The PDK used here is IHP SG13G2 with a modified .lib file: the timing, capacitance and power values were changed, while the .lef, .gds and wire RC files are unchanged. All results below are for the modified .lib, and differ from what the original PDK gives.

### src/rtl/cpu_pkg.sv
// Shared definitions for the instruction controller.
// Contents:
//   state_t        controller FSM states
//   OPC_* / OP_*   opcode[15:13] and op[12:11] encodings of the supported instructions
//   VSEL_*         register-file write-back source select
//   ALU_*          ALU operation encodings
package cpu_pkg;

    typedef enum logic [2:0] {
        S_WAIT   = 3'd0,
        S_DECODE = 3'd1,
        S_WR_IMM = 3'd2,
        S_GET_A  = 3'd3,
        S_GET_B  = 3'd4,
        S_ALU    = 3'd5,
        S_WR_REG = 3'd6
    } state_t;

    localparam logic [2:0] OPC_MOV = 3'b110;
    localparam logic [2:0] OPC_ALU = 3'b101;

    localparam logic [1:0] OP_MOV_IMM = 2'b10;
    localparam logic [1:0] OP_MOV_REG = 2'b00;
    localparam logic [1:0] OP_ADD     = 2'b00;
    localparam logic [1:0] OP_CMP     = 2'b01;
    localparam logic [1:0] OP_AND     = 2'b10;
    localparam logic [1:0] OP_MVN     = 2'b11;

    localparam logic [1:0] VSEL_MDATA  = 2'b00;
    localparam logic [1:0] VSEL_SXIMM8 = 2'b01;
    localparam logic [1:0] VSEL_PC     = 2'b10;
    localparam logic [1:0] VSEL_C      = 2'b11;

    localparam logic [1:0] ALU_ADD = 2'b00;
    localparam logic [1:0] ALU_SUB = 2'b01;
    localparam logic [1:0] ALU_AND = 2'b10;
    localparam logic [1:0] ALU_NOT = 2'b11;

endpackage

### src/rtl/instr_decoder.sv
// Combinational instruction-field splitter.
// Ports:
//   ir      in  16  instruction register contents
//   opcode  out 3   ir[15:13]
//   op      out 2   ir[12:11]
//   rn      out 3   ir[10:8]
//   rd      out 3   ir[7:5]
//   sh      out 2   ir[4:3]
//   rm      out 3   ir[2:0]
//   imm8    out 8   ir[7:0]
//   legal   out 1   1 = one of MOV#, MOV reg, ADD, CMP, AND, MVN
module instr_decoder
    import cpu_pkg::*;
(
    input  logic [15:0] ir,
    output logic [2:0]  opcode,
    output logic [1:0]  op,
    output logic [2:0]  rn,
    output logic [2:0]  rd,
    output logic [1:0]  sh,
    output logic [2:0]  rm,
    output logic [7:0]  imm8,
    output logic        legal
);

    assign opcode = ir[15:13];
    assign op     = ir[12:11];
    assign rn     = ir[10:8];
    assign rd     = ir[7:5];
    assign sh     = ir[4:3];
    assign rm     = ir[2:0];
    assign imm8   = ir[7:0];

    // Every op of the ALU opcode is defined; only op 10 and 00 exist for MOV.
    assign legal = (opcode == OPC_ALU) ||
                   ((opcode == OPC_MOV) && ((op == OP_MOV_IMM) || (op == OP_MOV_REG)));

endmodule

### src/rtl/instr_controller.sv
// Instruction controller: latches an instruction word and sequences the
// datapath strobes for it with a Moore FSM, one instruction per start.
// Handshake: in WAIT (w=1) the controller accepts load (IR <= in) and s
// (start) on any rising edge; both are level-sampled and ignored elsewhere.
// Ports:
//   clk, reset           clock, synchronous active-high reset
//   in, load, s          instruction word, IR load, start
//   w                    1 = idle in WAIT
//   readnum, writenum    register-file read / write selects
//   write, vsel          register-file write strobe and source select
//   loada, loadb, loadc  A/B/C register loads; loads = status load
//   asel, bsel           A operand forced 0 / B operand = sximm5
//   shift, ALUop         shifter op (IR[4:3]) and ALU op
//   sximm8               IR[7:0]
//   state                current FSM state (debug visibility)
module instr_controller
    import cpu_pkg::*;
#(
    parameter int IW = 16,
    parameter int RW = 3
) (
    input  logic          clk,
    input  logic          reset,
    input  logic [IW-1:0] in,
    input  logic          load,
    input  logic          s,
    output logic          w,
    output logic [RW-1:0] readnum,
    output logic [RW-1:0] writenum,
    output logic          write,
    output logic [1:0]    vsel,
    output logic          loada,
    output logic          loadb,
    output logic          asel,
    output logic          bsel,
    output logic [1:0]    shift,
    output logic [1:0]    ALUop,
    output logic          loadc,
    output logic          loads,
    output logic [7:0]    sximm8,
    output state_t        state
);

    logic [IW-1:0] ir;
    logic [2:0]    opcode;
    logic [1:0]    op;
    logic [2:0]    rn, rd, rm;
    logic [1:0]    sh;
    logic [7:0]    imm8;
    logic          legal;

    instr_decoder u_dec (
        .ir     (ir),
        .opcode (opcode),
        .op     (op),
        .rn     (rn),
        .rd     (rd),
        .sh     (sh),
        .rm     (rm),
        .imm8   (imm8),
        .legal  (legal)
    );

    logic is_mov_imm, is_mov_reg, is_mvn, is_cmp;
    assign is_mov_imm = (opcode == OPC_MOV) && (op == OP_MOV_IMM);
    assign is_mov_reg = (opcode == OPC_MOV) && (op == OP_MOV_REG);
    assign is_mvn     = (opcode == OPC_ALU) && (op == OP_MVN);
    assign is_cmp     = (opcode == OPC_ALU) && (op == OP_CMP);

    // State and IR. IR only moves in WAIT, so it is stable during execution;
    // a load coinciding with s means DECODE already sees the new word.
    always_ff @(posedge clk) begin
        if (reset) begin
            state <= S_WAIT;
            ir    <= '0;
        end else begin
            case (state)
                S_WAIT: begin
                    if (load) ir <= in;
                    if (s) state <= S_DECODE;
                end
                S_DECODE: begin
                    if (!legal)                    state <= S_WAIT;
                    else if (is_mov_imm)           state <= S_WR_IMM;
                    else if (is_mov_reg || is_mvn) state <= S_GET_B;
                    else                           state <= S_GET_A;
                end
                S_WR_IMM: state <= S_WAIT;
                S_GET_A:  state <= S_GET_B;
                S_GET_B:  state <= S_ALU;
                S_ALU:    state <= is_cmp ? S_WAIT : S_WR_REG;
                S_WR_REG: state <= S_WAIT;
                default:  state <= S_WAIT;
            endcase
        end
    end

    // Moore output decode from state and IR only.
    logic write_raw, loada_raw, loadb_raw, loadc_raw, loads_raw;

    always_comb begin
        w         = 1'b0;
        readnum   = '0;
        writenum  = '0;
        write_raw = 1'b0;
        vsel      = VSEL_MDATA;
        loada_raw = 1'b0;
        loadb_raw = 1'b0;
        asel      = 1'b0;
        bsel      = 1'b0;
        ALUop     = ALU_ADD;
        loadc_raw = 1'b0;
        loads_raw = 1'b0;
        case (state)
            S_WAIT: w = 1'b1;
            S_WR_IMM: begin
                vsel      = VSEL_SXIMM8;
                writenum  = rn;
                write_raw = 1'b1;
            end
            S_GET_A: begin
                readnum   = rn;
                loada_raw = 1'b1;
            end
            S_GET_B: begin
                readnum   = rm;
                loadb_raw = 1'b1;
            end
            S_ALU: begin
                // MOV reg and MVN pass B alone: A is forced to zero.
                asel  = is_mov_reg || is_mvn;
                ALUop = is_mov_reg ? ALU_ADD : op;
                if (is_cmp) loads_raw = 1'b1;
                else        loadc_raw = 1'b1;
            end
            S_WR_REG: begin
                vsel      = VSEL_C;
                writenum  = rd;
                write_raw = 1'b1;
            end
            default: ;
        endcase
    end

    // Reset suppresses every state-changing strobe immediately, so an
    // interrupted instruction never corrupts registers or status.
    assign write  = write_raw & ~reset;
    assign loada  = loada_raw & ~reset;
    assign loadb  = loadb_raw & ~reset;
    assign loadc  = loadc_raw & ~reset;
    assign loads  = loads_raw & ~reset;

    assign shift  = sh;
    assign sximm8 = imm8;

endmodule
### config.mk
export PLATFORM = ihp-sg13g2
export DESIGN_NAME = instr_controller
export DESIGN_NICKNAME = d
export VERILOG_FILES = /design/src/rtl/cpu_pkg.sv /design/src/rtl/instr_decoder.sv /design/src/rtl/instr_controller.sv
export SDC_FILE = /design/constraint.sdc
export NUM_CORES = 1
export LEC_CHECK = 0
export BUFFER_PORTS_ARGS = -buffer_cell sg13g2_buf_2
export CORE_MARGIN = 18
export CORE_UTILIZATION = 30
export CTS_BUF_LIST = sg13g2_buf_16
export DETAILED_ROUTE_END_ITERATION = 16
export GPL_TIMING_DRIVEN = 0
export HOLD_SLACK_MARGIN = 0.1
export LIB_FILES = /design/modified/sg13g2_stdcell_typ_1p20V_25C.lib
export MAX_ROUTING_LAYER = Metal4
export PLACE_DENSITY = 0.64
export SLEW_MARGIN = 20
export SYNTH_ARGS = -nofsm -noshare
export SYNTH_HDL_FRONTEND = slang
export SYNTH_SLANG_ARGS = --single-unit
### constraint.sdc
create_clock -name clk -period 1.3 [get_ports clk]
set_input_delay 0 -clock clk [delete_from_list [all_inputs] [get_ports clk]]
set_output_delay 0 -clock clk [all_outputs]
set_load 0.005 [all_outputs]
### ihp-sg13g2_excerpts/config.mk
# Some lines of ihp-sg13g2/config.mk
# A value set with ?= is a default, which the design's own settings replace.
export DONT_USE_CELLS += \
sg13g2_lgcp_1 \
sg13g2_sighold \
sg13g2_slgcp_1 \
sg13g2_dfrbp_2
export MIN_ROUTING_LAYER    ?= Metal2
export MAX_ROUTING_LAYER    ?= Metal5
### ihp-sg13g2_excerpts/tech.lef
# Some lines of ihp-sg13g2/lef/sg13g2_tech.lef
LAYER Metal1
  TYPE ROUTING ;
  DIRECTION HORIZONTAL ;
  PITCH 0.42 ;
  WIDTH 0.16 ;
END Metal1
LAYER Metal2
  TYPE ROUTING ;
  DIRECTION VERTICAL ;
  PITCH 0.48 ;
  WIDTH 0.20 ;
END Metal2
LAYER Metal3
  TYPE ROUTING ;
  DIRECTION HORIZONTAL ;
  PITCH 0.42 ;
  WIDTH 0.20 ;
END Metal3
LAYER Metal4
  TYPE ROUTING ;
  DIRECTION VERTICAL ;
  PITCH 0.48 ;
  WIDTH 0.20 ;
END Metal4
LAYER Metal5
  TYPE ROUTING ;
  DIRECTION HORIZONTAL ;
  PITCH 0.42 ;
  WIDTH 0.20 ;
END Metal5
# Some lines of ihp-sg13g2/lef/sg13g2_stdcell.lef
SITE CoreSite
  CLASS CORE ;
  SIZE 0.48 BY 3.78 ;
END CoreSite
### ihp-sg13g2_excerpts/setRC.tcl
# Some lines of ihp-sg13g2/setRC.tcl
# Resistance in kohm and capacitance in pF, per um of wire. Final timing uses extracted values instead.
set_layer_rc -layer Metal2 -resistance 2.53519E-03 -capacitance 1.69121E-04
set_layer_rc -layer Metal3 -resistance 1.54329E-03 -capacitance 1.82832E-04
set_layer_rc -layer Metal4 -resistance 6.31424E-04 -capacitance 1.66454E-04
set_layer_rc -layer Metal5 -resistance 6.84051E-04 -capacitance 8.57431E-05
set_wire_rc -signal -resistance 2.07259E-03 -capacitance 1.73072E-04
set_wire_rc -clock -resistance 2.48603E-03 -capacitance 1.44812E-04
### ihp-sg13g2_excerpts/modified/cells.lib
/* Modified .lib (not the original IHP SG13G2 values) */
/* An excerpt, not the whole library; the values are the modified ones that the flow read. Cells:
   for some kinds of gate, the type with the most total area after synthesis of the first run. Some
   cells of the worst setup path after synthesis of the first run are included. Some of that path's
   arcs have their delay table, with only the index points near the path's slews and loads. Further
   tables are examples, with their first few index points only. Other cells, attributes and tables
   are omitted. */
/* /design/modified/sg13g2_stdcell_typ_1p20V_25C.lib (modified) */
library (sg13g2_stdcell_typ_1p20V_25C) {
  delay_model : table_lookup;
  capacitive_load_unit (1,pf);
  leakage_power_unit : "1pW";
  time_unit : "1ns";
  voltage_unit : "1V";
  nom_voltage : 1.2;
  power_lut_template (POWER_7x7ds1) {
    variable_1 : input_transition_time;
    variable_2 : total_output_net_capacitance;
  }
  lu_table_template (TIMING_DELAY_7x7ds1) {
    variable_1 : input_net_transition;
    variable_2 : total_output_net_capacitance;
  }
  power_lut_template (passive_POWER_7x1ds1) {
    variable_1 : input_transition_time;
  }
  cell (sg13g2_a21oi_2) {
    area : 14.5152;
    cell_leakage_power : 203.762;
    pin (Y) {
      direction : "output";
      function : "!((A1*A2)+B1)";
      timing () {
        related_pin : "A1";
        timing_sense : negative_unate;
        timing_type : combinational;
        cell_rise (TIMING_DELAY_7x7ds1) {
          index_1 ("0.0186, 0.0966, 0.174");
          index_2 ("0.001, 0.0468");
          values ( \
            "0.0384203, 0.160668", \
            "0.0605681, 0.189804", \
            "0.0722156, 0.214219" \
          );
        }
      }
      internal_power () {
        related_pin : "B1";
        rise_power (POWER_7x7ds1) {
          index_1 ("0.0186, 0.0966");
          index_2 ("0.001, 0.0468, 0.078");
          values ( \
            "0.00340889, 0.00419312, 0.0041292", \
            "0.00339835, 0.00385391, 0.00381329" \
          );
        }
      }
    }
    pin (A1) {
      direction : "input";
      capacitance : 0.00558052;
      rise_capacitance : 0.00552779;
      fall_capacitance : 0.00563324;
    }
    pin (A2) {
      direction : "input";
      capacitance : 0.00583707;
      rise_capacitance : 0.00592451;
      fall_capacitance : 0.00574963;
    }
    pin (B1) {
      direction : "input";
      capacitance : 0.00541451;
      rise_capacitance : 0.00555038;
      fall_capacitance : 0.00527862;
    }
  }
  cell (sg13g2_and2_1) {
    area : 9.072;
    cell_leakage_power : 114.216;
    pin (X) {
      direction : "output";
      function : "(A*B)";
      timing () {
        related_pin : "B";
        timing_sense : positive_unate;
        timing_type : combinational;
        cell_rise (TIMING_DELAY_7x7ds1) {
          index_1 ("0.0186, 0.0966");
          index_2 ("0.001, 0.0234");
          values ( \
            "0.0673212, 0.132722", \
            "0.0966929, 0.162843" \
          );
        }
      }
    }
    pin (A) {
      direction : "input";
      capacitance : 0.00188149;
      rise_capacitance : 0.00188283;
      fall_capacitance : 0.00188015;
    }
    pin (B) {
      direction : "input";
      capacitance : 0.00187673;
      rise_capacitance : 0.00191623;
      fall_capacitance : 0.00183723;
    }
  }
  cell (sg13g2_buf_1) {
    area : 7.2576;
    cell_leakage_power : 120.246;
    pin (X) {
      direction : "output";
      function : "A";
    }
    pin (A) {
      direction : "input";
      capacitance : 0.00199178;
      rise_capacitance : 0.0020176;
      fall_capacitance : 0.00196596;
    }
  }
  cell (sg13g2_buf_8) {
    area : 23.5872;
    pin (X) {
      direction : "output";
      function : "A";
      timing () {
        related_pin : "A";
        timing_sense : positive_unate;
        timing_type : combinational;
        cell_rise (TIMING_DELAY_7x7ds1) {
          index_1 ("0.0186, 0.0966");
          index_2 ("0.001, 0.1872");
          values ( \
            "0.0581052, 0.133859", \
            "0.0974256, 0.174403" \
          );
        }
      }
    }
    pin (A) {
      direction : "input";
      capacitance : 0.00753789;
      rise_capacitance : 0.00766379;
      fall_capacitance : 0.00741199;
    }
  }
  cell (sg13g2_dfrbpq_1) {
    area : 48.9888;
    cell_leakage_power : 551.357;
    pin (Q) {
      direction : "output";
      function : "IQ";
      timing () {
        related_pin : "CLK";
        timing_sense : non_unate;
        timing_type : rising_edge;
        cell_fall (TIMING_DELAY_7x7ds1) {
          index_1 ("0.0186, 0.0966, 0.174");
          index_2 ("0.001, 0.0234");
          values ( \
            "0.120342, 0.163112", \
            "0.149677, 0.192545", \
            "0.169398, 0.212243" \
          );
        }
      }
    }
    pin (CLK) {
      direction : "input";
      capacitance : 0.00193878;
      rise_capacitance : 0.00207854;
      fall_capacitance : 0.00177571;
      internal_power () {
        rise_power (passive_POWER_7x1ds1) {
          index_1 ("0.0186, 0.0966");
          values ( \
            "0.00762229, 0.00735574" \
          );
        }
      }
    }
    pin (D) {
      direction : "input";
      capacitance : 0.000993734;
      rise_capacitance : 0.000986671;
      fall_capacitance : 0.0010008;
    }
    pin (RESET_B) {
      direction : "input";
      capacitance : 0.00356066;
      rise_capacitance : 0.00356761;
      fall_capacitance : 0.00355487;
    }
    ff (IQ,IQN) {
      clear : "RESET_B'";
      clocked_on : "CLK";
      next_state : "D";
    }
  }
  cell (sg13g2_inv_1) {
    area : 5.4432;
    cell_leakage_power : 40.322;
    pin (Y) {
      direction : "output";
      function : "!(A)";
      timing () {
        related_pin : "A";
        timing_sense : negative_unate;
        timing_type : combinational;
        cell_rise (TIMING_DELAY_7x7ds1) {
          index_1 ("0.0186, 0.0966");
          index_2 ("0.001, 0.0234");
          values ( \
            "0.0195365, 0.0806521", \
            "0.0378417, 0.12101" \
          );
        }
      }
    }
    pin (A) {
      direction : "input";
      capacitance : 0.00206456;
      rise_capacitance : 0.00210182;
      fall_capacitance : 0.00202731;
    }
  }
  cell (sg13g2_nand2_1) {
    area : 7.2576;
    cell_leakage_power : 86.9328;
    pin (Y) {
      direction : "output";
      function : "!(A*B)";
      internal_power () {
        related_pin : "B";
        rise_power (POWER_7x7ds1) {
          index_1 ("0.0186, 0.0966");
          index_2 ("0.001, 0.0234");
          values ( \
            "0.00111253, 0.00119667", \
            "0.00102552, 0.00111903" \
          );
        }
      }
    }
    pin (A) {
      direction : "input";
      capacitance : 0.0023376;
      rise_capacitance : 0.00237139;
      fall_capacitance : 0.00230382;
    }
    pin (B) {
      direction : "input";
      capacitance : 0.00241228;
      rise_capacitance : 0.00250778;
      fall_capacitance : 0.00231676;
    }
  }
  cell (sg13g2_nand2_2) {
    area : 10.8864;
    pin (Y) {
      direction : "output";
      function : "!(A*B)";
      timing () {
        related_pin : "B";
        timing_sense : negative_unate;
        timing_type : combinational;
        cell_fall (TIMING_DELAY_7x7ds1) {
          index_1 ("0.0186, 0.0966");
          index_2 ("0.001, 0.0468");
          values ( \
            "0.0238133, 0.0945613", \
            "0.0407224, 0.120809" \
          );
        }
      }
    }
    pin (A) {
      direction : "input";
      capacitance : 0.00452921;
      rise_capacitance : 0.00460422;
      fall_capacitance : 0.00445421;
    }
    pin (B) {
      direction : "input";
      capacitance : 0.00462764;
      rise_capacitance : 0.00482137;
      fall_capacitance : 0.0044339;
    }
  }
  cell (sg13g2_nor2b_1) {
    area : 9.072;
    cell_leakage_power : 104.206;
    pin (Y) {
      direction : "output";
      function : "!(A+!B_N)";
    }
    pin (A) {
      direction : "input";
      capacitance : 0.0020172;
      rise_capacitance : 0.00206819;
      fall_capacitance : 0.00196621;
    }
    pin (B_N) {
      direction : "input";
      capacitance : 0.00156349;
      rise_capacitance : 0.00158433;
      fall_capacitance : 0.00154266;
    }
  }
  cell (sg13g2_nor3_2) {
    area : 16.3296;
    pin (Y) {
      direction : "output";
      function : "!(A+B+C)";
      timing () {
        related_pin : "C";
        timing_sense : negative_unate;
        timing_type : combinational;
        cell_rise (TIMING_DELAY_7x7ds1) {
          index_1 ("0.0186, 0.0966");
          index_2 ("0.001, 0.0468");
          values ( \
            "0.0416681, 0.228173", \
            "0.0625747, 0.254555" \
          );
        }
      }
    }
    pin (A) {
      direction : "input";
      capacitance : 0.00397419;
      rise_capacitance : 0.0039288;
      fall_capacitance : 0.00401957;
    }
    pin (B) {
      direction : "input";
      capacitance : 0.00396874;
      rise_capacitance : 0.0039676;
      fall_capacitance : 0.00396987;
    }
    pin (C) {
      direction : "input";
      capacitance : 0.00384458;
      rise_capacitance : 0.00396277;
      fall_capacitance : 0.00372637;
    }
  }
  cell (sg13g2_o21ai_1) {
    area : 9.072;
    cell_leakage_power : 98.7792;
    pin (Y) {
      direction : "output";
      function : "!((A1+A2)*B1)";
      timing () {
        related_pin : "A1";
        timing_sense : negative_unate;
        timing_type : combinational;
        cell_rise (TIMING_DELAY_7x7ds1) {
          index_1 ("0.0186, 0.0966, 0.174");
          index_2 ("0.001, 0.0234");
          values ( \
            "0.0621626, 0.207973", \
            "0.0886739, 0.23811", \
            "0.105912, 0.263901" \
          );
        }
      }
    }
    pin (A1) {
      direction : "input";
      capacitance : 0.00262981;
      rise_capacitance : 0.00270206;
      fall_capacitance : 0.00255756;
    }
    pin (A2) {
      direction : "input";
      capacitance : 0.00260567;
      rise_capacitance : 0.00275148;
      fall_capacitance : 0.00245985;
    }
    pin (B1) {
      direction : "input";
      capacitance : 0.00250351;
      rise_capacitance : 0.0025737;
      fall_capacitance : 0.00243332;
    }
  }
  cell (sg13g2_tiehi) {
    area : 7.2576;
    cell_leakage_power : 31.3557;
    pin (L_HI) {
      direction : "output";
      function : "1";
    }
  }
}
# results with the modified .lib
Cells and area after synthesis of the first run, for the excerpt's cell types

Instances and area:

| cell             | count | area (um^2) |
|---|---|---|
| dfrbpq_1         | 19    | 930.8 |
| nand2_1          | 33    | 239.5 |
| a21oi_2          | 10    | 145.2 |
| nand2_2          | 10    | 108.9 |
| buf_1            | 14    | 101.6 |
| and2_1           | 6     | 54.4 |
| nor2b_1          | 6     | 54.4 |
| buf_8            | 2     | 47.2 |
| inv_1            | 5     | 27.2 |
| o21ai_1          | 2     | 18.1 |
| nor3_2           | 1     | 16.3 |
| tiehi            | 1     | 7.3 |
| other types (13) | 37    | 380.9 |
| total            | 146   | 2131.8 |

Slew, load and delay along the worst setup path after synthesis of the first run

Ideal clock, no wire load.

Kind: flip-flop to flip-flop
Launch clock arrival: 0.0000 ns

Arcs:

| cell     | pins     | edge in and out | input transition (ns) | fanout | output load (pF) | cell delay (ns) |
|---|---|---|---|---|---|---|
| dfrbpq_1 | CLK to Q | rise to fall    | 0.0000                | 2      | 0.0124           | 0.1351 |
| buf_8    | A to X   | fall to fall    | 0.0368                | 10     | 0.0230           | 0.0827 |
| nor3_2   | C to Y   | fall to rise    | 0.0258                | 4      | 0.0110           | 0.0845 |
| and2_1   | B to X   | rise to rise    | 0.0964                | 1      | 0.0077           | 0.1163 |
| buf_8    | A to X   | rise to rise    | 0.0436                | 7      | 0.0303           | 0.0827 |
| buf_16   | A to X   | rise to rise    | 0.0308                | 10     | 0.0482           | 0.0741 |
| nand2_2  | B to Y   | rise to fall    | 0.0275                | 1      | 0.0056           | 0.0330 |
| a21oi_2  | A1 to Y  | fall to rise    | 0.0211                | 1      | 0.0010           | 0.0391 |

Arrival: 0.6474 ns
Required time: 1.2026 ns
Setup slack: 0.5552 ns

# results with the modified .lib
==> results.toml, run 1 <==
[timing]
fmax_mhz = 830.1
finClkSkew_ns = 0.0006115
rsz0062_at_grt = "no"
finalHoldViolations = 0
fin_ws_ns = 0.09534
max_slew_margin = 0.9023
worst_pin_slew_ns = 0.2449
slew_violations = 0
fin_crit_ns = 1.205
drv_fanout = 0
post-route-period-util = 0.9267
setup_tns_ns = 0
setup_viol_count_final = 0

[detailed_routing]
viasPerCell = 4.632
drt_iter0_markers = 32
vias = 1121
drtPass1Iterations = 4
wirelength_um = 4895
wl_per_cell_um = 20.23
drc_errors = 0
final_antenna_net_count = 0

[logic_synthesis]
synth_seq_area_share = 0.4366
synth_xor_area_frac = 0
synth_area_leaders = "dfrbpq_1 (44%), nand2_1 (11%), a21oi_2 (6.8%)"
ys_types = 25
post-synth-top-area-fraction = 0.4366
synth_compound_area_frac = 0.1497
syn_inst = 146
syn_area_um2 = 2132
yosysTopAreaCell = "dfrbpq_1"
synth_warnings = 1
postSynthAreaPerCell_um2 = 14.60
synth.area.mux_share = 0
yosys.area_share.simple = 0.2987
synth_comb_area_leader = "simple AND/OR/NAND/NOR gates"
ys_ff_latch = 19

[worst_hold_path]
hold_depth = 4
holdPathEnd = "ir[13]$_SDFFE_PP0P_"
hold_class = "in -> reg"
min_from = "load"

[die]
tapCellCount = 0
die_h_um = 120.3
fp.coreArea_um2 = 6985
dieArea_um2 = 14470
ios = 51
start_util = 0.3052
rows = 22
die_x_um = 120.3

[worst_setup_path]
rr_startpoint = "state[2]$_SDFFE_PP0P_"
critPathRequiredTime_ns = 1.34
end_kind = "register"
path_class = "reg -> reg"
crit_path_start = "state[2]$_SDFFE_PP0P_"
worstSetupStartpointType = "register"
r2r_end = "state[1]$_SDFFE_PP0P_"
crit_arrival_ns = 1.25
r2r_slack_ns = 0.1
cp_max_fo = 8
r2r_cells = 7

[final_layout]
finalNonFillerCells = 242
n_fill_cell = 436
syn2layout_area_growth_pct = 53.79
fin_nets = 263
multiInputGateArea_um2 = 956.2
utilization = 0.4694
seq_area_um2 = 930.8
num_antenna_cells = 0
drive_gt1_frac = 0.3264

[global_route]
grt_pass1_wl_um = 7538
grt_overflow = 0
grt_start_max_net_pins = 9
grt_pass1_vias = 1191
antenna_found_initial = 0
grt_use_total = 0.06749

[clock_network]
clk_latency_ns = 0.13
clk_path_buf_depth = 2
tritoncts = "done"
root_buffer = "buf_16"
clkTransAtPathRegs_ns = 0.02
h-tree-depth = 2
cts_buffers = 5
cts_sinks = 19

[power]
power_density_nw_per_um2 = 376.0
worst_ir_drop_vdd_uv = 3272
leakage_uw = 0.1620

[placement]
dp_cells = 217
dpl.hpwl_um = 3975
dp_slack_ns = 0.2449
place_congestion = 0.6138
port_buffers = 48

[job]
cap_violations = 0

[status]
status = "complete, no violations"
worst max-delay path by stage:
stage	to	cells after the start	slack (ns)
after floorplan	ir[15]$_SDFFE_PP0P_	7	0.56
after global placement	ir[5]$_SDFFE_PP0P_	6	0.44
after detailed placement	ir[5]$_SDFFE_PP0P_	8	0.24
after CTS	state[1]$_SDFFE_PP0P_	7	0.05
after global routing	state[1]$_SDFFE_PP0P_	7	0.003
final	state[1]$_SDFFE_PP0P_	7	0.1
power breakdown:
| group | switching (µW) | internal, µW |
|---|---|---|
| registers | 16.0 | 576 |
| clock network | 157 | 342 |
| logic | 73.5 | 68.5 |
cells by family (layout without fill, tap and decap cells):
kind of cell,count (synthesis),after routing
AND/OR/NAND/NOR,74,74
buffers and inverters,23,101
AO/OA/AOI/OAI,28,28
other,2,20
flip-flops,19,19
state kept, by name, indices dropped and copies added (netlist names):
| register | cells |
|---|---|
| ir | 16 |
| state | 3 |
repair_timing:
action | 4_1_cts | 5_1_grt
setup buffers | 0 | 0
endpoints found under the setup margin | 0 | 1
endpoints found under the hold margin | 19 | 0
hold buffers | 19 | 0
resized for setup | 0 | 1
cells in the mapped netlist:
library cell and instances:
a21o_1 1, a21oi_1 11, a21oi_2 10, a22oi_1 4
and2_1 6, and4_1 1, buf_1 14, buf_16 1
buf_2 1, buf_8 2, dfrbpq_1 19, inv_1 5
nand2_1 33, nand2_2 10, nand2b_1 2, nand3_1 1
nand3b_1 1, nand4_1 1, nor2_1 6, nor2b_1 6
nor3_1 6, nor3_2 1, o21ai_1 2, tiehi 1
tielo 1
worst max-delay path: stages, from the launching register on:
cell and delay [ns]:
dfrbpq_1 0.14, buf_8 0.08, buf_1 0.13, inv_2 0.08
and4_1 0.16, a22oi_1 0.06, nor3_1 0.08, dlygate4sd3_1 0.40
layout make-up:
| type | instances | area share |
|---|---|---|
| timing repair buffer | 72 | 0.2385 |
| buffer | 18 | 0.06198 |
| inverter | 5 | 0.008854 |
| multi-input combinational | 102 | 0.2916 |
| clock buffer | 5 | 0.06918 |
| clock inverter | 1 | 0.001660 |
| sequential | 19 | 0.2839 |
| tie | 20 | 0.04427 |
cell usage in the layout, fill, tap and decap left out:
master / instances
a21o_1: 1
a21oi_1: 11
a21oi_2: 10
a22oi_1: 4
and2_1: 6
and4_1: 1
buf_1: 19
buf_16: 6
buf_2: 49
buf_8: 2
dfrbpq_1: 19
dlygate4sd3_1: 19
inv_1: 5
inv_2: 1
nand2_1: 33
nand2_2: 10
nand2b_1: 2
nand3_1: 1
nand3b_1: 1
nand4_1: 1
nor2_1: 6
nor2b_1: 6
nor3_1: 6
nor3_2: 1
o21ai_1: 2
tiehi: 19
tielo: 1
metrics by stage:
stage	total power [µW]	cell area, µm²	hold WS [ns]
floorplan	665.0	2263	0.07632
global placement	712.3	2698	0.1432
detailed placement	717.0	2734	0.1445
CTS	1249	3277	0.1333
global route	1289	3279	0.1542
finish	1233	3279	0.1344
layer usage:
layer	vias to the layer above	global-route usage	routed length, µm
Metal1	651	-	-
Metal2	467	0.1285	2908
Metal3	3	0.07242	1981
Metal4	0	0	4
Metal5	-	-	0
Note: power is estimated with default switching activity, not from simulation.
==> inputs of run 2 (changes only) <==
--- a/config.mk
+++ b/config.mk
@@ -5,6 +5,7 @@
 export SDC_FILE = /design/constraint.sdc
 export NUM_CORES = 1
 export LEC_CHECK = 0
+export ABC_AREA = 1
 export BUFFER_PORTS_ARGS = -buffer_cell sg13g2_buf_2
 export CORE_MARGIN = 18
 export CORE_UTILIZATION = 30
@@ -14,7 +15,7 @@
 export HOLD_SLACK_MARGIN = 0.1
 export LIB_FILES = /design/modified/sg13g2_stdcell_typ_1p20V_25C.lib
 export MAX_ROUTING_LAYER = Metal4
-export PLACE_DENSITY = 0.64
+export PLACE_DENSITY = 0.63
 export SLEW_MARGIN = 20
 export SYNTH_ARGS = -nofsm -noshare
 export SYNTH_HDL_FRONTEND = slang
# results with the modified .lib
==> run 2 against run 1 <==
- clock skew hardly changed
- wire length is 2.7% higher
- fmax is 0.31% lower
- utilization is 1.9 points higher
- clock-buffer cell count stayed put
- critical path depth is 1 lower
- clock power is 1% higher
- combinational power is 6% higher
- die area is 2.3% higher
- hold slack better by 0.088 ns
- synthesized cell count is 9.6% higher
- largest cell class unchanged
==> results.toml, run 2 <==
[final_layout]
drive_gt1_frac = 0.3004
seq_area_um2 = 930.8
largest_register = "ir"
syn2layout_area_growth_pct = 56.80
largest_registers = "ir x16, state x3"
largest_reg_flops = 16
fin_nets = 284
final_common_cell = "buf_2"
multiInputGateArea_um2 = 972.5
final_cell_mix = "buf_2 (48), nand2_1 (25), dlygate4sd3_1 (25)"
n_fill_cell = 431
num_antenna_cells = 0

[clock_network]
cts_sinks = 19
root_buffer = "buf_16"
clkTransAtPathRegs_ns = 0.02
tritoncts = "done"
cts_setup_buffers = 0
cts_resized = 0
cts_buffers = 5
h-tree-depth = 2
clk_path_buf_depth = 2
clk_latency_ns = 0.13
cts-hold-fix-buffers = 25

[timing]
setup_viol_count_final = 0
setup_tns_ns = 0
rsz0062_at_grt = "no"
slew_violations = 0
fin_crit_ns = 1.208
holdWs_ns = 0.2227
max_slew_margin = 0.9022
worst_pin_slew_ns = 0.2453
fmax_mhz = 827.5
finalHoldViolations = 0
fin_ws_ns = 0.09155
post-route-period-util = 0.9296
finClkSkew_ns = 0.0006615
drv_fanout = 0

[logic_synthesis]
post-synth-top-area-fraction = 0.4229
synth_seq_area_share = 0.4229
synth_common_cells = "nand2_1 (25), nand3_1 (22), dfrbpq_1 (19)"
synth_warnings = 1
synth.area.mux_share = 0
syn_inst = 160
synth_area_leaders = "dfrbpq_1 (42%), nand3_1 (9.1%), nand2_1 (8.2%)"
yosysTopAreaCell = "dfrbpq_1"
ys_types = 19
synth_comb_area_leader = "simple AND/OR/NAND/NOR gates"
yosys.area_share.simple = 0.3265
syn_area_um2 = 2201
synth_xor_area_frac = 0
synth_flop_cell = "dfrbpq_1"
postSynthAreaPerCell_um2 = 13.76
synth_compound_area_frac = 0.1154
synth_most_common_cell = "nand2_1"
ys_ff_latch = 19

[power]
leakage_uw = 0.1623
power_density_nw_per_um2 = 360.4
power.total_uw = 1244
worst_ir_drop_vdd_uv = 5824

[placement]
dpl.hpwl_um = 4015
place_congestion = 0.5729
dp_slack_ns = 0.1495
port_buffers = 48

[die]
dieArea_um2 = 14800
ios = 51
rows = 22
die_h_um = 121.7
fp.coreArea_um2 = 7065
die_x_um = 121.7
start_util = 0.3115
tapCellCount = 0

[worst_setup_path]
crit_path_start = "state[0]$_SDFFE_PP0P_"
r2r_cells = 6
rr_startpoint = "state[0]$_SDFFE_PP0P_"
r2r_slack_ns = 0.09
critPathRequiredTime_ns = 1.34
cp_max_fo = 8
end_kind = "register"
timing.critical_path.to = "ir[14]$_SDFFE_PP0P_"
r2r_end = "ir[14]$_SDFFE_PP0P_"
worstSetupStartpointType = "register"
path_class = "reg -> reg"
crit_arrival_ns = 1.24

[detailed_routing]
final_antenna_net_count = 0
vias = 1223
drt_iter0_markers = 49
drtPass1Iterations = 4
viasPerCell = 4.650
drc_errors = 0
wirelength_um = 5025
wl_per_cell_um = 19.11

[global_route]
antenna_found_initial = 0
grt_overflow = 0
grt_pass1_wl_um = 7754
grt_pass1_vias = 1318
grt_start_max_net_pins = 9
grt_use_total = 0.06620

[job]
cap_violations = 0

[status]
status = "complete, no violations"

[worst_hold_path]
hold_depth = 2
hold_class = "reg -> reg"
## run 2: cell types whose count changed in the layout (fill, tap and decap cells not counted), moves of 5 or more
cell | previous run | this run
and2_1 | 6 | 0
inv_1 | 5 | 17
a21oi_1 | 11 | 6
nand3_1 | 1 | 22
dlygate4sd3_1 | 19 | 25
nor2_1 | 6 | 12
nor2b_1 | 6 | 1
nand2_1 | 33 | 25
## run 2: area by class of cell
cell class                 count  area share
clock inverter                 1    0.001577
tie                           20     0.04206
sequential                    19      0.2697
clock buffer                   5     0.06572
inverter                      16     0.02524
buffer                        18     0.05678
multi-input combinational    105      0.2818
timing repair buffer          79      0.2571
## run 2: worst min path at each step
stage / startpoint / slack, ns / endpoint
after floorplan: reset / 0.03 / loads
after CTS: ir[9]$_SDFFE_PP0P_ / 0.23 / ir[9]$_SDFFE_PP0P_
after global placement: in[10] / 0.16 / ir[10]$_SDFFE_PP0P_
after detailed placement: in[10] / 0.16 / ir[10]$_SDFFE_PP0P_
final: ir[10]$_SDFFE_PP0P_ / 0.22 / ir[10]$_SDFFE_PP0P_
after global routing: ir[4]$_SDFFE_PP0P_ / 0.23 / ir[4]$_SDFFE_PP0P_
## run 2: critical path, cell delays in order (launching register included)
cell           delay (ns)
dfrbpq_1             0.17
nor3_2               0.11
buf_8                0.10
buf_1                0.18
nand3_1              0.08
dlygate4sd3_1        0.41
a21oi_1              0.06
## run 2: report_power, final
part           total [µW]  internal, µW  switching, µW
logic                 151          73.4           77.1
registers             589           574           14.7
clock network         504           342            162
## run 2: kinds of logic after synthesis
| family | Yosys count |
|---|---|
| other | 2 |
| and+or+nand+nor | 83 |
| AOI/OAI and AO/OA | 22 |
| DFF | 19 |
| buffers and inverters | 34 |
## run 2: through the flow
step                      instances  instance area (µm²)    util
final                           263                 3451  0.4884
after global routing            263                 3451  0.4884
after CTS                       263                 3451  0.4884
after detailed placement        232                 2811  0.3978
after global placement          226                 2767  0.3916
after floorplan                 178                 2332       -
## run 2: metal layers
metal | vias up | GRT usage | wire [µm]
Metal5 | - | - | 0
Metal4 | 0 | 0 | 69
Metal3 | 8 | 0.07310 | 2132
Metal2 | 506 | 0.1234 | 2823
Metal1 | 709 | - | -
==> inputs of run 3 (changes only) <==
--- a/config.mk
+++ b/config.mk
@@ -7,6 +7,7 @@
 export LEC_CHECK = 0
 export ABC_AREA = 1
 export BUFFER_PORTS_ARGS = -buffer_cell sg13g2_buf_2
+export CORE_ASPECT_RATIO = 1.75
 export CORE_MARGIN = 18
 export CORE_UTILIZATION = 30
 export CTS_BUF_LIST = sg13g2_buf_16
@@ -19,4 +20,5 @@
 export SLEW_MARGIN = 20
 export SYNTH_ARGS = -nofsm -noshare
 export SYNTH_HDL_FRONTEND = slang
+export SYNTH_HIERARCHICAL = 1
 export SYNTH_SLANG_ARGS = --single-unit
# results with the modified .lib
==> run 3 against run 2 <==
- non-clock buffer count is 5 higher
- critical path depth grew 1
- cell count rose by 5.3%
- power is 3.0% higher
- sequential power is 2% higher
- first-iteration DRC count is 41% higher
- wire length is 6.9% higher
- setup slack better by 0.11 ns
- largest cell class unchanged
==> results.toml, run 3 <==
[die]
fp.coreArea_um2 = 6998
ios = 51
die_x_um = 100.4
dieArea_um2 = 14930
start_util = 0.3111
rows = 29
die_h_um = 148.7
tapCellCount = 0

[worst_setup_path]
r2r_end = "ir[14]$_SDFFE_PP0P_"
path_class = "reg -> reg"
rr_startpoint = "state[0]$_SDFFE_PP0P_"
critPathRequiredTime_ns = 1.34
end_kind = "register"
cp_max_fo = 7
crit_arrival_ns = 1.13
worstSetupStartpointType = "register"
timing.critical_path.to = "ir[14]$_SDFFE_PP0P_"
r2r_cells = 7
r2r_slack_ns = 0.20
crit_path_start = "state[0]$_SDFFE_PP0P_"

[placement]
dp_slack_ns = 0.3177
place_congestion = 0.5854
dpl.hpwl_um = 4456
post_dp_cell_area_um2 = 2789
port_buffers = 49

[clock_network]
cts_setup_buffers = 0
clk_latency_ns = 0.14
root_buffer = "buf_16"
h-tree-depth = 2
cts_buffers = 5
clkTransAtPathRegs_ns = 0.02
clk_path_buf_depth = 2
cts_sinks = 19
tritoncts = "done"

[logic_synthesis]
ys_types = 17
synth_seq_area_share = 0.4275
synth_xor_area_frac = 0
syn_area_um2 = 2177
synth_comb_area_leader = "simple AND/OR/NAND/NOR gates"
synth_most_common_cell = "inv_1"
syn_inst = 180
synth_compound_area_frac = 0.1583
post-synth-top-area-fraction = 0.4275
synth.area.mux_share = 0
ys_ff_latch = 19
yosysTopAreaCell = "dfrbpq_1"
synth_area_leaders = "dfrbpq_1 (43%), o21ai_1 (9.2%), inv_1 (8.8%)"
synth_warnings = 4
synth_flop_cell = "dfrbpq_1"
yosys.area_share.simple = 0.2058
postSynthAreaPerCell_um2 = 12.10
synth_common_cells = "inv_1 (35), buf_1 (26), nand2_1 (22), o21ai_1 (22), dfrbpq_1 (19)"

[timing]
drv_fanout = 0
finalHoldViolations = 0
setup_viol_count_final = 0
fin_ws_ns = 0.2046
rsz0062_at_grt = "no"
max_slew_margin = 0.9227
post-route-period-util = 0.8426
worst_pin_slew_ns = 0.1938
setup_tns_ns = 0
fmax_mhz = 912.9
holdWs_ns = 0.1080
fin_crit_ns = 1.095
slew_violations = 0
finClkSkew_ns = 0.001062

[final_layout]
fin_nets = 298
num_antenna_cells = 0
final_common_cell = "buf_2"
largest_reg_flops = 16
largest_registers = "ir x16, state x3"
syn2layout_area_growth_pct = 53.00
drive_gt1_frac = 0.2455
largest_register = "ir"
final_area_um2 = 3331
final_cell_mix = "buf_2 (50), inv_1 (36), buf_1 (31)"

[global_route]
grt_overflow = 0
grt_pass1_vias = 1243
grt_pass1_wl_um = 8035
grt_start_max_net_pins = 9
grt_use_total = 0.07157
antenna_found_initial = 0

[detailed_routing]
drt_iter0_markers = 69
viasPerCell = 4.556
final_antenna_net_count = 0
vias = 1262
wl_per_cell_um = 19.39
drc_errors = 0
drtPass1Iterations = 4
wirelength_um = 5372

[power]
power_density_nw_per_um2 = 384.5
power.total_uw = 1281
leakage_uw = 0.1577
worst_ir_drop_vdd_uv = 8801

[status]
status = "complete, no violations"

[worst_hold_path]
hold_class = "in -> reg"

[job]
cap_violations = 0
## run 3: cell count changes after synthesis, sizes merged, moves of 3 or more
cell / previous run / this run
o21ai: 6 / 22
inv: 16 / 38
nand2b: 4 / 1
nand2: 36 / 28
buf: 18 / 29
nand3: 22 / 9
## run 3: final cells by class
class                           instances  area, µm²
Tie cell                               20      145.2
Fill cell                             458       3667
Buffer                                 29      226.8
Clock inverter                          1      5.443
Multi-Input combinational cell         92      792.9
Clock buffer                            5      226.8
Sequential cell                        19      930.8
Timing Repair Buffer                   73      791.1
Inverter                               38      212.3
## run 3: through the flow
step / instances / utilization
after CTS: 277 / 0.4760
after global routing: 277 / 0.4760
after floorplan: 198 / -
after detailed placement: 252 / 0.3985
after global placement: 247 / 0.3933
final: 277 / 0.4760
## run 3: logic make-up (layout without fill, tap and decap cells)
group                  after synthesis  count (layout)
other                                2              20
AND/OR/NAND/NOR                     54              54
AO/OA/AOI/OAI                       38              38
flip-flops                          19              19
buffers and inverters               67             146
## run 3: how the worst min path moves through the flow
stage	from	endpoint	cells after the start
after floorplan	reset	loada	1
after global placement	in[14]	ir[14]$_SDFFE_PP0P_	3
after detailed placement	in[12]	ir[12]$_SDFFE_PP0P_	3
after CTS	reset	ir[0]$_SDFFE_PP0P_	4
after global routing	reset	ir[0]$_SDFFE_PP0P_	4
final	reset	ir[0]$_SDFFE_PP0P_	4
## run 3: power by group
group | switching (µW) | internal, µW
clock | 169 | 342
combinational | 93.7 | 73.0
sequential | 17.7 | 585
total | 281 | 1000
## run 3: routing by layer
metal   routed length, µm  global-route usage  vias to the layer above
Metal4                160                   0                        0
Metal1                  -                   -                      722
Metal5                  0                   -                        -
Metal3               1725             0.06244                       25
Metal2               3486              0.1546                      515
## run 3: repair_timing
| action | in CTS | in global routing |
|---|---|---|
| endpoints found under the setup margin | 0 | 0 |
| hold buffers | 19 | 0 |
| endpoints found under the hold margin | 17 | 0 |
| gates resized for setup | 0 | 0 |
## run 3: critical path, cell delays in order (launching register included)
cell,delay [ns]
dfrbpq_1,0.17
nor2_2,0.10
inv_1,0.05
nor2_2,0.07
nand2_2,0.07
o21ai_1,0.10
dlygate4sd3_1,0.42
a21oi_1,0.03
